`src/rtl/uart_receiver_pkg.sv`:
```
// Shared definitions for the UART receive path: FSM state encoding and parameter defaults.
// The transmitter is expected to import the same package.
package uart_receiver_pkg;

  typedef enum logic [2:0] {
    ST_IDLE  = 3'd0,
    ST_START = 3'd1,
    ST_DATA  = 3'd2,
    ST_STOP  = 3'd3,
    ST_BREAK = 3'd4
  } rx_state_e;

  localparam int unsigned BAUD_DIV_DEF    = 40;
  localparam int unsigned OVERSAMPLE_DEF  = 16;
  localparam int unsigned FIFO_DEPTH_DEF  = 4;
  localparam int unsigned SYNC_STAGES_DEF = 2;

  // Occupancy counter width: must be able to hold the value DEPTH itself.
  function automatic int unsigned count_width(input int unsigned depth);
    return $clog2(depth) + 1;
  endfunction

endpackage

```
`src/rtl/uart_receiver_if.sv`:
```
// IO-side handshake of the UART receiver: pop/clear strobes, FIFO head and status.
interface uart_receiver_if #(
  parameter int unsigned COUNT_W = 3
);
  logic               RD;
  logic               CLR_ERR;
  logic [7:0]         DATA;
  logic               AVAIL;
  logic               FULL;
  logic [COUNT_W-1:0] COUNT;
  logic               FRAME_ERR;
  logic               OVERRUN;

  modport master (
    output RD, CLR_ERR,
    input  DATA, AVAIL, FULL, COUNT, FRAME_ERR, OVERRUN
  );

  modport slave (
    input  RD, CLR_ERR,
    output DATA, AVAIL, FULL, COUNT, FRAME_ERR, OVERRUN
  );
endinterface

```
`src/rtl/uart_receiver_sync_fifo.sv`:
```
// Small synchronous FIFO; a pop on empty is ignored, a push on full is accepted only
// when a pop frees a slot in the same cycle.
module uart_receiver_sync_fifo #(
  parameter int unsigned WIDTH = 8,
  parameter int unsigned DEPTH = 4,
  parameter int unsigned CW    = $clog2(DEPTH) + 1
) (
  input  logic             clk,
  input  logic             rst_n,
  input  logic             push,
  input  logic             pop,
  input  logic [WIDTH-1:0] din,
  output logic [WIDTH-1:0] head,
  output logic [CW-1:0]    count,
  output logic             full,
  output logic             empty
);
  localparam int unsigned AW = $clog2(DEPTH);

  logic [WIDTH-1:0] mem_r [DEPTH];
  logic [AW-1:0]    wr_ptr_r;
  logic [AW-1:0]    rd_ptr_r;
  logic [CW-1:0]    count_r;
  logic             do_pop_s;
  logic             do_push_s;

  assign empty     = (count_r == {CW{1'b0}});
  assign full      = (count_r == CW'(DEPTH));
  assign do_pop_s  = pop & ~empty;
  assign do_push_s = push & (~full | do_pop_s);
  assign head      = mem_r[rd_ptr_r];
  assign count     = count_r;

  // Storage, pointers (wrap naturally at power-of-two depth) and occupancy.
  always_ff @(posedge clk or negedge rst_n) begin
    if (!rst_n) begin
      for (int i = 0; i < DEPTH; i++) mem_r[i] <= {WIDTH{1'b0}};
      wr_ptr_r <= {AW{1'b0}};
      rd_ptr_r <= {AW{1'b0}};
      count_r  <= {CW{1'b0}};
    end else begin
      if (do_push_s) begin
        mem_r[wr_ptr_r] <= din;
        wr_ptr_r        <= wr_ptr_r + AW'(1);
      end
      if (do_pop_s) rd_ptr_r <= rd_ptr_r + AW'(1);
      case ({do_push_s, do_pop_s})
        2'b10:   count_r <= count_r + CW'(1);
        2'b01:   count_r <= count_r - CW'(1);
        default: count_r <= count_r;
      endcase
    end
  end
endmodule

```
`src/rtl/uart_receiver.sv`:
```
// 8N1 UART receive front end: RX synchroniser, oversample tick generator, deframing FSM,
// receive FIFO and sticky framing/overrun flags.
module uart_receiver
  import uart_receiver_pkg::*;
#(
  parameter int unsigned BAUD_DIV    = BAUD_DIV_DEF,
  parameter int unsigned OVERSAMPLE  = OVERSAMPLE_DEF,
  parameter int unsigned FIFO_DEPTH  = FIFO_DEPTH_DEF,
  parameter int unsigned SYNC_STAGES = SYNC_STAGES_DEF
) (
  input  logic          CLK,
  input  logic          RESET_n,
  input  logic          RX,
  uart_receiver_if.slave io
);
  localparam int unsigned DIV_W  = (BAUD_DIV > 1) ? $clog2(BAUD_DIV) : 1;
  localparam int unsigned SCNT_W = $clog2(OVERSAMPLE);
  localparam int unsigned CW     = count_width(FIFO_DEPTH);

  logic [SYNC_STAGES-1:0] sync_r;
  logic                   rx_s;
  logic [DIV_W-1:0]       div_r;
  logic                   tick_s;
  rx_state_e              state_r, state_n;
  logic [SCNT_W-1:0]      scnt_r, scnt_n;
  logic [2:0]             bit_r, bit_n;
  logic [7:0]             shift_r, shift_n;
  logic                   push_s;
  logic                   ferr_set_s;
  logic                   ovr_set_s;
  logic                   frame_err_r;
  logic                   overrun_r;
  logic [7:0]             head_s;
  logic [CW-1:0]          count_s;
  logic                   full_s;
  logic                   empty_s;

  assign rx_s   = sync_r[SYNC_STAGES-1];
  assign tick_s = (div_r == DIV_W'(BAUD_DIV - 1));

  // RX metastability chain, idling high.
  always_ff @(posedge CLK or negedge RESET_n) begin
    if (!RESET_n) sync_r <= {SYNC_STAGES{1'b1}};
    else          sync_r <= {sync_r[SYNC_STAGES-2:0], RX};
  end

  // Free-running oversample tick divider.
  always_ff @(posedge CLK or negedge RESET_n) begin
    if (!RESET_n)    div_r <= {DIV_W{1'b0}};
    else if (tick_s) div_r <= {DIV_W{1'b0}};
    else             div_r <= div_r + DIV_W'(1);
  end

  // Deframer state, sample/bit counters and shift register.
  always_ff @(posedge CLK or negedge RESET_n) begin
    if (!RESET_n) begin
      state_r <= ST_IDLE;
      scnt_r  <= {SCNT_W{1'b0}};
      bit_r   <= 3'd0;
      shift_r <= 8'h00;
    end else begin
      state_r <= state_n;
      scnt_r  <= scnt_n;
      bit_r   <= bit_n;
      shift_r <= shift_n;
    end
  end

  // Next-state logic; every decision is taken on an oversample tick only.
  always_comb begin
    state_n    = state_r;
    scnt_n     = scnt_r;
    bit_n      = bit_r;
    shift_n    = shift_r;
    push_s     = 1'b0;
    ferr_set_s = 1'b0;
    case (state_r)
      ST_IDLE: begin
        if (tick_s && !rx_s) begin
          state_n = ST_START;
          scnt_n  = {SCNT_W{1'b0}};
        end else begin
          state_n = ST_IDLE;
        end
      end
      ST_START: begin
        if (!tick_s) begin
          state_n = ST_START;
        end else if (scnt_r != SCNT_W'(OVERSAMPLE / 2 - 1)) begin
          scnt_n = scnt_r + SCNT_W'(1);
        end else if (!rx_s) begin
          state_n = ST_DATA;
          scnt_n  = {SCNT_W{1'b0}};
          bit_n   = 3'd0;
        end else begin
          state_n = ST_IDLE;
        end
      end
      ST_DATA: begin
        if (!tick_s) begin
          state_n = ST_DATA;
        end else if (scnt_r != SCNT_W'(OVERSAMPLE - 1)) begin
          scnt_n = scnt_r + SCNT_W'(1);
        end else begin
          scnt_n  = {SCNT_W{1'b0}};
          shift_n = {rx_s, shift_r[7:1]};
          bit_n   = bit_r + 3'd1;
          if (bit_r == 3'd7) state_n = ST_STOP;
          else               state_n = ST_DATA;
        end
      end
      ST_STOP: begin
        if (!tick_s) begin
          state_n = ST_STOP;
        end else if (scnt_r != SCNT_W'(OVERSAMPLE - 1)) begin
          scnt_n = scnt_r + SCNT_W'(1);
        end else if (rx_s) begin
          push_s  = 1'b1;
          state_n = ST_IDLE;
        end else begin
          ferr_set_s = 1'b1;
          state_n    = ST_BREAK;
        end
      end
      ST_BREAK: begin
        if (tick_s && rx_s) state_n = ST_IDLE;
        else                state_n = ST_BREAK;
      end
      default: state_n = ST_IDLE;
    endcase
  end

  // When full, the FIFO is non-empty, so a raw RD is a real pop that makes room.
  assign ovr_set_s = push_s & full_s & ~io.RD;

  // Sticky error flags; a set in the same cycle as a clear wins.
  always_ff @(posedge CLK or negedge RESET_n) begin
    if (!RESET_n) begin
      frame_err_r <= 1'b0;
      overrun_r   <= 1'b0;
    end else begin
      if (ferr_set_s)      frame_err_r <= 1'b1;
      else if (io.CLR_ERR) frame_err_r <= 1'b0;
      else                 frame_err_r <= frame_err_r;
      if (ovr_set_s)       overrun_r   <= 1'b1;
      else if (io.CLR_ERR) overrun_r   <= 1'b0;
      else                 overrun_r   <= overrun_r;
    end
  end

  uart_receiver_sync_fifo #(
    .WIDTH (8),
    .DEPTH (FIFO_DEPTH),
    .CW    (CW)
  ) u_fifo (
    .clk   (CLK),
    .rst_n (RESET_n),
    .push  (push_s),
    .pop   (io.RD),
    .din   (shift_r),
    .head  (head_s),
    .count (count_s),
    .full  (full_s),
    .empty (empty_s)
  );

  assign io.DATA      = empty_s ? 8'h00 : head_s;
  assign io.AVAIL     = ~empty_s;
  assign io.FULL      = full_s;
  assign io.COUNT     = count_s;
  assign io.FRAME_ERR = frame_err_r;
  assign io.OVERRUN   = overrun_r;
endmodule

```
`src/flat_wrapper.sv`:
```
// flat-port wrapper written by rule: the top's interface ports become plain ports
module uart_receiver_flat import uart_receiver_pkg::*;
#(
  parameter int unsigned BAUD_DIV    = BAUD_DIV_DEF,
  parameter int unsigned OVERSAMPLE  = OVERSAMPLE_DEF,
  parameter int unsigned FIFO_DEPTH  = FIFO_DEPTH_DEF,
  parameter int unsigned SYNC_STAGES = SYNC_STAGES_DEF
)
  (CLK, RESET_n, RX, io_RD, io_CLR_ERR, io_DATA, io_AVAIL, io_FULL, io_COUNT, io_FRAME_ERR, io_OVERRUN);
  uart_receiver_if #(.COUNT_W(3)) io_i ();
  input  logic CLK;
  input  logic RESET_n;
  input  logic RX;
  input wire logic [$bits(io_i.RD)-1:0] io_RD;
  input wire logic [$bits(io_i.CLR_ERR)-1:0] io_CLR_ERR;
  output wire logic [$bits(io_i.DATA)-1:0] io_DATA;
  output wire logic [$bits(io_i.AVAIL)-1:0] io_AVAIL;
  output wire logic [$bits(io_i.FULL)-1:0] io_FULL;
  output wire logic [$bits(io_i.COUNT)-1:0] io_COUNT;
  output wire logic [$bits(io_i.FRAME_ERR)-1:0] io_FRAME_ERR;
  output wire logic [$bits(io_i.OVERRUN)-1:0] io_OVERRUN;
  assign io_i.RD = io_RD;
  assign io_i.CLR_ERR = io_CLR_ERR;
  assign io_DATA = io_i.DATA;
  assign io_AVAIL = io_i.AVAIL;
  assign io_FULL = io_i.FULL;
  assign io_COUNT = io_i.COUNT;
  assign io_FRAME_ERR = io_i.FRAME_ERR;
  assign io_OVERRUN = io_i.OVERRUN;
  uart_receiver #(.BAUD_DIV(BAUD_DIV), .OVERSAMPLE(OVERSAMPLE), .FIFO_DEPTH(FIFO_DEPTH), .SYNC_STAGES(SYNC_STAGES)) u_core (.CLK(CLK), .RESET_n(RESET_n), .RX(RX), .io(io_i));
endmodule
```
`config.mk`:
```
export PLATFORM = ihp-sg13g2
export DESIGN_NAME = uart_receiver_flat
export DESIGN_NICKNAME = d
export VERILOG_FILES = /design/src/rtl/uart_receiver_pkg.sv /design/src/rtl/uart_receiver_if.sv /design/src/rtl/uart_receiver_sync_fifo.sv /design/src/rtl/uart_receiver.sv /design/src/flat_wrapper.sv
export SDC_FILE = /design/constraint.sdc
export NUM_CORES = 1
export LEC_CHECK = 0
export BUFFER_PORTS_ARGS = -buffer_cell sg13g2_buf_4
export CORE_MARGIN = 22
export CORE_UTILIZATION = 60
export DETAILED_ROUTE_END_ITERATION = 10
export PLACE_DENSITY_LB_ADDON = 0.1
export SLEW_MARGIN = 10
export SYNTH_ARGS = -nofsm -noshare
export SYNTH_HDL_FRONTEND = slang
export SYNTH_SLANG_ARGS = --single-unit
```
`constraint.sdc`:
```
create_clock -name CLK -period 3.2 [get_ports CLK]
set_clock_uncertainty 0.15 [all_clocks]
set_input_delay 0.16 -clock CLK [delete_from_list [all_inputs] [get_ports CLK]]
set_output_delay 0.16 -clock CLK [all_outputs]
set_load 0.02 [all_outputs]
```
==> results of run 1 <==
## sequential cells by signal, indices dropped and copies added (netlist names)
name                    cells
u_core.shift_r              8
u_core.bit_r                3
u_core.u_fifo.mem_r        32
u_core.io.FRAME_ERR         1
u_core.div_r                6
u_core.state_r              3
u_core.u_fifo.wr_ptr_r      2
u_core.scnt_r               4
u_core.u_fifo.count         3
u_core.u_fifo.rd_ptr_r      2
u_core.sync_r               2
u_core.io.OVERRUN           1
## power by group through the flow
stage / combinational [mW] / sequential, mW / clock, mW
2_1_floorplan: 0.190 / 1.20 / 0
3_3_place_gp: 0.265 / 1.20 / 0
3_5_place_dp: 0.263 / 1.20 / 0
4_1_cts: 0.267 / 1.19 / 0.639
5_1_grt: 0.282 / 1.19 / 0.675
6_report: 0.265 / 1.18 / 0.634
## cells in the final DEF, fill, tap and decap left out, types with 10 or more instances in the layout
cell      synthesis  routed
buf_1             7      19
mux2_1           40      40
nand2_1          10      10
nor2b_1          10      10
inv_1            12      25
buf_4             3      20
dfrbpq_1         67      67
nor2_1           12      12
buf_8             2      16
o21ai_1          19      19
## routing by layer
| layer | vias to the layer above | share of wire | track usage |
|---|---|---|---|
| Metal2 | 1012 | 0.53 | 0.1697 |
| Metal1 | 1133 | - | - |
| Metal5 | - | 0.00034 | 0 |
| Metal4 | 2 | 0.0063 | 0 |
| Metal3 | 20 | 0.46 | 0.09989 |
## worst min path at each step
stage / from / to / cells after the start
after floorplan: u_core.sync_r[0]$_DFF_PN1_ / u_core.sync_r[1]$_DFF_PN1_ / 0
after global placement: u_core.sync_r[0]$_DFF_PN1_ / u_core.sync_r[1]$_DFF_PN1_ / 0
after detailed placement: u_core.sync_r[0]$_DFF_PN1_ / u_core.sync_r[1]$_DFF_PN1_ / 0
after CTS: u_core.sync_r[0]$_DFF_PN1_ / u_core.sync_r[1]$_DFF_PN1_ / 0
after global routing: u_core.sync_r[0]$_DFF_PN1_ / u_core.sync_r[1]$_DFF_PN1_ / 0
final: u_core.sync_r[0]$_DFF_PN1_ / u_core.sync_r[1]$_DFF_PN1_ / 0
## timing repair
| item | in CTS | in global routing |
|---|---|---|
| hold endpoints to repair | 13 | 0 |
| resized for setup | 0 | 0 |
| endpoints found under the setup margin | 0 | 0 |
| hold buffers | 5 | 0 |
## final cells by class
cell class / instances / share of cell area
sequential: 67 / 0.4943
inverter: 12 / 0.009836
clock inverter: 13 / 0.01066
timing repair buffer: 44 / 0.07596
clock buffer: 17 / 0.05902
multi-input combinational: 175 / 0.3503
## cell families (layout without fill, tap and decap cells)
logic type,count (synthesis),after routing,share of synthesized area
buffers and inverters,24,86,0.03557
DFF,67,67,0.5644
xor gates and xnor gates,8,8,0.01997
and+or+nand+nor,88,88,0.1488
AOI/OAI and AO/OA,31,31,0.05397
muxes,48,48,0.1772
==> flow_summary_export.csv, run 1 <==
group,metric,value,unit
outcome,status,"complete, but fails checks",
outcome,violations,"max-fanout violations",
placed_design,portBuffers,19,
placed_design,dpl_cell_area,6096,µm²
setup_path,regToRegEndpoint,"u_core.u_fifo.mem_r[11]$_DFFE_PN0P_",
yosys,synthDistinctLibCells,32,
routing,drc,0,
routing,drt_iter0_markers,90,
yosys,synth_most_common_cell,"dfrbpq_1",
cells_and_area,multi_input_area,2326,µm²
global_route,grt_pass1_wl,14.37,mm
placed_design,place_congestion,0.4797,
setup_path,startpoint_type,"flop",
floorplanning,fp.dieArea,20290,µm²
routing,viasPerCell,6.607,
routing,vias,2167,
power,power.net_switching,0.3709,mW
timing,setup_tns,0,ns
setup_path,crit_path_max_incr_delay,0.47,ns
timing,setup-violations-final,0,
setup_path,crit_start,"u_core.div_r[0]$_DFF_PN0_",
setup_path,r2r_cells,5,
setup_path,cp_num_cells,5,
cells_and_area,final_nets,322,
power,p_leak,208.5,nW
clock_network,postCtsSetupBuffers,0,
floorplanning,die_y,142.4,µm
yosys,synth_area_leader_cell,"dfrbpq_1",
setup_path,endpoint_kind,"flop",
setup_path,cp_slowest_cell,"nor3_2",
power,internal_power,1.713,mW
timing,finalHoldViolations,0,
setup_path,worstPathRequired,3.26,ns
clock_network,clock-root-buffer,"buf_4",
setup_path,cp.arrival,2.25,ns
floorplanning,start_util,0.6284,
setup_path,crit_buf_inv,0,
yosys,synth_fp_nets,271,
clock_network,clk_pin_slew,0.03,ns
routing,route.metal3.wl,4.100,mm
yosys,synth-seq-area-share,0.5644,
timing,slew_violations,0,
yosys,netlist.area_leader.share,0.5644,
yosys,syn_area_per_cell,21.86,µm²
floorplanning,core-area,9253,µm²
timing,period_share,0.6827,
timing,timing.hold.ws,0.04697,ns
clock_network,cts_buffers,17,
floorplanning,die_width,142.4,µm
clock_network,cts_sinks,67,
routing,wl_per_cell,27.10,µm
power,ir_drop,8.893,mV
cells_and_area,fillers,400,
timing,rsz0062_at_grt,"false",
global_route,first_global_vias,2296,
setup_path,r2r_setup_slack,1.02,ns
setup_path,critPathKind,"reg -> reg",
setup_path,cp_max_fo,8,
routing,wl_metal2,4.726,mm
cells_and_area,syn2layout_area_growth,14.20,%
routing,ant_nets,0,
setup_path,crit_chain,"nand3_1 -> nor4_2 -> nand4_1 -> nor3_2 -> mux2_1",
cells_and_area,drive_gt1_frac,0.1311,
cells_and_area,utilization,0.7176,
placed_design,place_ws,1.013,ns
setup_path,r2r-start,"u_core.div_r[0]$_DFF_PN0_",
routing,first_pass_iters,4,
timing,worst_pin_slew,0.4483,ns
floorplanning,taps,0,
cells_and_area,fin_cells,328,
power,total_power,2.084,mW
global_route,grt_max_degree,17,
yosys,synth_area_leaders,"dfrbpq_1 (56%), mux2_1 (12%), mux4_1 (5.2%), o21ai_1 (3.0%), nand4_1 (1.7%)",
floorplanning,ios,20,
global_route,overflow,0,
yosys,synth_common_cells,"dfrbpq_1 (67), mux2_1 (40), o21ai_1 (19), inv_1 (12), nor2_1 (12)",
clock_network,clock_latency,0.33,ns
clock_network,h-tree-depth,4,
timing,setup_ws,1.015,ns
routing,wl_metal4,56,µm
timing,min_period,2.185,ns
timing,max_clock_freq,457.7,MHz
yosys,syn_area,5815,µm²
worst_hold_path,hp-class,"reg -> reg",
clock_network,clock_path_buffers,2,
routing,wirelength,8.888,mm
cells_and_area,seq_area,3282,µm²
cells_and_area,diodes,0,
power,swShare,0.1780,
yosys,yosysWarnings,1,
timing,drv_fanout,1,
setup_path,crit_family,"simple AND/OR/NAND/NOR gates",
clock_network,cts_tree,"done",
global_route,antenna_found_initial,0,
flow_run,maxCapViolCount,0,
power,p_comb_frac,0.127,
power,pwr-share-seq,0.568,
placed_design,place_inst,293,
cells_and_area,fin_area,6641,µm²
placed_design,dpl.hpwl,6.151,mm
global_route,grt_use_total,0.06524,
timing,slew_headroom,0.8212,
yosys,dominantRegCellSynth,"dfrbpq_1",
power,powerDensity,313.8,nW/µm²
yosys,syn_inst,266,
setup_path,critPathCapture,"u_core.u_fifo.mem_r[11]$_DFFE_PN0P_",
floorplanning,num_rows,25,
power,clkPwrFrac,0.304,
yosys,synth_seq_cells,67,
No activity file was read; power rests on OpenSTA's default activity.
==> run 2: changes to the inputs <==
Settings changed: CORE_UTILIZATION 60 to 54.
Clock period 3.2 ns to 1.83 ns, I/O delays scaled along.
==> run 2 against run 1 <==
Effect of this change: the flow still finishes with violations (max-fanout violations); first-iteration DRC count is 17% higher; sequential share of layout area down 0.24 points; clock power up 74%; combinational power rose by 74%; via count down 3.3%; global-route usage decreased by 0.66 points; hold slack worse by 0.0039 ns; flip-flop and latch count unchanged; cell count up 1.5%; register-to-register slack worse by 0.83 ns; critical path depth increased by 2; highest routed layer is now Metal4.
==> flow_summary_export.csv, run 2 (synthesis gave the netlist of run 1 again) <==
group,metric,value,unit
power,pwr-share-seq,0.571,
global_route,grt_max_degree,17,
global_route,first_global_vias,2321,
cells_and_area,reg.largest.list,"u_core.u_fifo.mem_r: 32 flops, u_core.shift_r: 8 flops, u_core.div_r: 6 flops",
setup_path,crit_chain,"nand2b_1 -> nor3_1 -> nand4_1 -> buf_1 -> nor3_2 -> buf_2 -> mux2_1",
outcome,violations,"max-fanout violations",
floorplanning,core-area,10580,µm²
timing,worst_pin_slew,0.2947,ns
setup_path,crit_path_max_incr_delay,0.26,ns
clock_network,cts_resized,0,
global_route,grt.metal2_usage,0.1366,
cells_and_area,diodes,0,
routing,wirelength,8.558,mm
timing,rsz0062_at_grt,"false",
power,power.net_switching,0.6431,mW
setup_path,worstPathRequired,1.89,ns
setup_path,endpoint_kind,"flop",
clock_network,clock-root-buffer,"buf_4",
power,powerDensity,544.8,nW/µm²
outcome,status,"complete, but fails checks",
timing,setup-violations-final,0,
power,ir_drop,4.534,mV
cells_and_area,final_common_cell,"dfrbpq_1",
clock_network,cts_buffers,17,
floorplanning,die_width,147.8,µm
routing,drt_iter0_markers,105,
floorplanning,taps,0,
cells_and_area,regMostFlops,"u_core.u_fifo.mem_r",
clock_network,clock_path_buffers,2,
clock_network,h-tree-depth,4,
cells_and_area,syn2layout_area_growth,14.76,%
placed_design,place_inst,299,
worst_hold_path,hp-class,"reg -> reg",
setup_path,critPathKind,"reg -> reg",
cells_and_area,final_nets,327,
timing,timing.hold.ws,0.04311,ns
global_route,top_usage_layer,"Metal2",
setup_path,startpoint_type,"flop",
flow_run,maxCapViolCount,0,
timing,drv_fanout,1,
cells_and_area,most-common-layout-cells,"dfrbpq_1 (67), mux2_1 (40), inv_1 (25)",
floorplanning,die_y,147.8,µm
setup_path,r2r_cells,7,
power,swShare,0.1769,
setup_path,cp_slowest_cell,"dfrbpq_1",
global_route,grt_pass1_wl,14.22,mm
clock_network,clk_pin_slew,0.03,ns
placed_design,place_ws,0.1903,ns
clock_network,cts_sinks,67,
floorplanning,start_util,0.5496,
setup_path,crit_family,"simple AND/OR/NAND/NOR gates",
cells_and_area,fin_area,6673,µm²
timing,max_clock_freq,607.7,MHz
timing,slew_headroom,0.8825,
global_route,antenna_found_initial,0,
routing,wl_per_cell,25.70,µm
cells_and_area,drive_gt1_frac,0.1381,
global_route,overflow,0,
cells_and_area,largest_register_ffs,32,
power,p_comb_frac,0.127,
setup_path,cp_max_fo,8,
setup_path,crit_buf_inv,2,
floorplanning,ios,20,
power,p_leak,290.5,nW
timing,min_period,1.646,ns
setup_path,cp_num_cells,7,
timing,period_share,0.8992,
floorplanning,fp.dieArea,21840,µm²
routing,first_pass_iters,4,
global_route,grt_use_total,0.05859,
timing,setup_ws,0.1844,ns
cells_and_area,fin_cells,333,
timing,setup_tns,0,ns
timing,finalHoldViolations,0,
placed_design,place_congestion,0.4761,
routing,vias,2096,
timing,slew_violations,0,
global_route,grt_use_metal3,0.1017,
placed_design,dpl.hpwl,6.037,mm
routing,drc,0,
setup_path,cp.arrival,1.70,ns
clock_network,clock_latency,0.33,ns
clock_network,cts_tree,"done",
routing,viasPerCell,6.294,
cells_and_area,fillers,497,
floorplanning,num_rows,27,
worst_hold_path,whs_path_depth,0,
placed_design,dpl_cell_area,6145,µm²
routing,ant_nets,0,
power,internal_power,2.992,mW
placed_design,portBuffers,19,
power,clkPwrFrac,0.302,
global_route,metal4_usage,0,
run 2: cell types whose count changed in the layout (fill, tap and decap cells not counted), sizes merged:
cell,previous run,this run
buf,56,62
dlygate4sd3,5,4
run 2: stage by stage:
| stage | utilization | power (mW) |
|---|---|---|
| 2_1_floorplan | - | 2.422 |
| 3_3_place_gp | 0.5808 | 2.550 |
| 3_5_place_dp | 0.5808 | 2.557 |
| 4_1_cts | 0.6307 | 3.658 |
| 5_1_grt | 0.6307 | 3.747 |
| 6_report | 0.6307 | 3.635 |
run 2: metal layers:
| metal | routed length (µm) | vias up | share of wire |
|---|---|---|---|
| Metal5 | 0 | - | 0 |
| Metal4 | 70 | 0 | 0.0082 |
| Metal3 | 4173 | 17 | 0.49 |
| Metal2 | 4313 | 936 | 0.50 |
| Metal1 | - | 1143 | - |
run 2: area by class of cell:
class                           instances  area (µm²)  area share
Inverter                               12       65.32    0.009788
Clock inverter                         13       70.76     0.01060
Sequential cell                        67        3282      0.4918
Multi-Input combinational cell        175        2326      0.3486
Clock buffer                           17       391.9     0.05873
Timing Repair Buffer                   49       537.1     0.08048
run 2: worst paths after layout:
check | from | end | slack [ns]
max in group asynchronous | RESET_n | u_core.u_fifo.rd_ptr_r[1]$_DFFE_PN0P_ | 0.81
worst max register to register | u_core.state_r[1]$_DFFE_PN0P_ | u_core.u_fifo.mem_r[17]$_DFFE_PN0P_ | 0.18
worst min register to register | u_core.sync_r[0]$_DFF_PN1_ | u_core.sync_r[1]$_DFF_PN1_ | 0.04
min in group asynchronous | RESET_n | u_core.u_fifo.mem_r[5]$_DFFE_PN0P_ | 0.18
worst min-delay path | u_core.sync_r[0]$_DFF_PN1_ | u_core.sync_r[1]$_DFF_PN1_ | 0.04
worst max-delay path | u_core.state_r[1]$_DFFE_PN0P_ | u_core.u_fifo.mem_r[17]$_DFFE_PN0P_ | 0.18
run 2: repair_timing:
action,4_1_cts,5_1_grt
hold buffers,4,0
setup buffers,0,0
hold endpoints to repair,10,0
run 2: power groups by stage:
stage               Sequential [mW]  Clock (mW)  Combinational, mW
finish                         2.08        1.10              0.462
global route                   2.08        1.18              0.491
CTS                            2.08        1.11              0.467
detailed placement             2.10           0              0.460
global placement               2.09           0              0.457
floorplan                      2.09           0              0.332
==> run 3: changes to the inputs <==
Settings changed: CELL_PAD_IN_SITES_DETAIL_PLACEMENT from default to 1, CELL_PAD_IN_SITES_GLOBAL_PLACEMENT from default to 1, CORE_UTILIZATION 54 to 46.
==> run 3 against run 2 <==
Effect of this change: the flow still finishes with violations (max-fanout violations); clock power about the same; sequential share of layout area decreased by 0.42 points; global-route usage is 0.10 points higher; largest cell class unchanged; hold slack gained 0.0056 ns; total power increased by 0.24%.
==> flow_summary_export.csv, run 3 (synthesis gave the netlist of run 1 again) <==
group,metric,value,unit
outcome,status,"complete, but fails checks",
outcome,violations,"max-fanout violations",
timing,setup_tns,0,ns
clock_network,clock_latency,0.34,ns
setup_path,worstPathRequired,1.90,ns
timing,slew_headroom,0.8929,
routing,wirelength,9.928,mm
floorplanning,die_width,156.4,µm
setup_path,r2r-start,"u_core.div_r[0]$_DFF_PN0_",
clock_network,clock_path_buffers,2,
global_route,grt_use_metal3,0.09349,
global_route,grt_pass1_wl,16.19,mm
cells_and_area,syn2layout_area_growth,15.76,%
setup_path,crit_path_frequent_cell,"nand3_1",
clock_network,h-tree-depth,4,
timing,min_period,1.672,ns
floorplanning,ios,20,
floorplanning,core-area,12310,µm²
cells_and_area,most-common-layout-cells,"dfrbpq_1 (67), mux2_1 (40), buf_1 (29)",
routing,first_pass_iters,4,
setup_path,cp_num_cells,6,
routing,vias,2207,
global_route,first_global_vias,2436,
worst_hold_path,hp-class,"reg -> reg",
cells_and_area,final_common_cell,"dfrbpq_1",
clock_network,cts_tree,"done",
cells_and_area,diodes,0,
setup_path,startpoint_type,"flop",
timing,setup-violations-final,0,
cells_and_area,final_nets,334,
timing,rsz0062_at_grt,"false",
setup_path,r2r_setup_slack,0.16,ns
global_route,metal4_usage,0,
setup_path,critPathKind,"reg -> reg",
routing,drt_iter0_markers,132,
global_route,grt_use_total,0.05960,
worst_hold_path,whs_path_depth,0,
flow_run,maxCapViolCount,0,
placed_design,dpl.hpwl,6.994,mm
global_route,overflow,0,
clock_network,cts_buffers,17,
setup_path,crit_path_max_incr_delay,0.39,ns
timing,finalHoldViolations,0,
global_route,grt.metal2_usage,0.1520,
setup_path,crit_buf_inv,2,
global_route,antenna_found_initial,0,
setup_path,cp_max_fo,5,
routing,ant_nets,0,
clock_network,cts_sinks,67,
routing,drc,0,
cells_and_area,utilization,0.5467,
timing,drv_fanout,1,
cells_and_area,regMostFlops,"u_core.u_fifo.mem_r",
setup_path,cp_slowest_cell,"dlygate4sd3_1",
cells_and_area,largest_register_ffs,32,
global_route,grt_max_degree,17,
power,p_leak,362.7,nW
setup_path,cp.arrival,1.74,ns
power,powerDensity,541.4,nW/µm²
timing,max_clock_freq,597.9,MHz
timing,period_share,0.9139,
setup_path,r2r_cells,6,
floorplanning,die_y,156.4,µm
floorplanning,taps,0,
placed_design,dpl_cell_area,6173,µm²
cells_and_area,reg.largest.list,"u_core.u_fifo.mem_r: 32 flops, u_core.shift_r: 8 flops, u_core.div_r: 6 flops",
placed_design,portBuffers,19,
routing,viasPerCell,6.491,
floorplanning,start_util,0.4723,
setup_path,crit_chain,"nand3_1 -> nor4_2 -> buf_1 -> nand3_1 -> o21ai_1 -> dlygate4sd3_1",
worst_hold_path,whs_endpoint,"u_core.sync_r[1]$_DFF_PN1_",
clock_network,cts_resized,0,
placed_design,place_inst,303,
clock_network,clock-root-buffer,"buf_4",
timing,slew_violations,0,
floorplanning,fp.dieArea,24470,µm²
clock_network,clk_pin_slew,0.03,ns
floorplanning,num_rows,29,
timing,timing.hold.ws,0.04872,ns
routing,wl_per_cell,29.20,µm
cells_and_area,fin_cells,340,
cells_and_area,drive_gt1_frac,0.1324,
setup_path,endpoint_kind,"flop",
cells_and_area,fin_area,6731,µm²
placed_design,place_congestion,0.4750,
worst_hold_path,min_from,"u_core.sync_r[0]$_DFF_PN1_",
power,ir_drop,5.953,mV
setup_path,crit_family,"buffers and inverters",
global_route,top_usage_layer,"Metal2",
timing,worst_pin_slew,0.2686,ns
setup_path,regToRegEndpoint,"u_core.io.OVERRUN$_DFFE_PN0P_",
run 3: per-layer routing:
layer   part of all wire  wire length [µm]
Metal2              0.54              5363
Metal3              0.46              4542
Metal5                 0                 0
Metal4            0.0021                21
run 3: worst max path at each step:
stage | start | endpoint | slack, ns
after floorplan | u_core.div_r[0]$_DFF_PN0_ | u_core.u_fifo.mem_r[17]$_DFFE_PN0P_ | 0.25
after global placement | u_core.div_r[0]$_DFF_PN0_ | u_core.u_fifo.mem_r[18]$_DFFE_PN0P_ | 0.21
after detailed placement | u_core.div_r[0]$_DFF_PN0_ | u_core.u_fifo.mem_r[22]$_DFFE_PN0P_ | 0.16
after CTS | u_core.div_r[0]$_DFF_PN0_ | u_core.io.OVERRUN$_DFFE_PN0P_ | 0.10
after global routing | u_core.scnt_r[1]$_DFFE_PN0P_ | u_core.io.OVERRUN$_DFFE_PN0P_ | 0.06
final | u_core.div_r[0]$_DFF_PN0_ | u_core.io.OVERRUN$_DFFE_PN0P_ | 0.16
run 3: final cells by class:
type | count | area (µm²)
clock buffers | 17 | 391.9
clock inverters | 13 | 70.76
fillers | 748 | 5581
inverters | 12 | 65.32
multi-input cells | 175 | 2326
flip-flops and latches | 67 | 3282
repair buffers | 56 | 595.1
run 3: power by group:
| group | switching (mW) | internal [mW] | total [mW] |
|---|---|---|---|
| sequential | 0.0420 | 2.04 | 2.08 |
| combinational | 0.182 | 0.276 | 0.458 |
| clock | 0.427 | 0.680 | 1.11 |
run 3: metrics by stage:
stage | setup WS (ns) | power [mW]
2_1_floorplan | 0.2515 | 2.422
6_report | 0.1576 | 3.644
4_1_cts | 0.1035 | 3.679
3_5_place_dp | 0.1600 | 2.562
3_3_place_gp | 0.2111 | 2.562
5_1_grt | 0.05530 | 3.760
run 3: repair_timing:
action,in CTS,in global routing
hold buffers,5,0
endpoints found under the hold margin,11,0
endpoints found under the setup margin,0,1
setup buffers,0,2
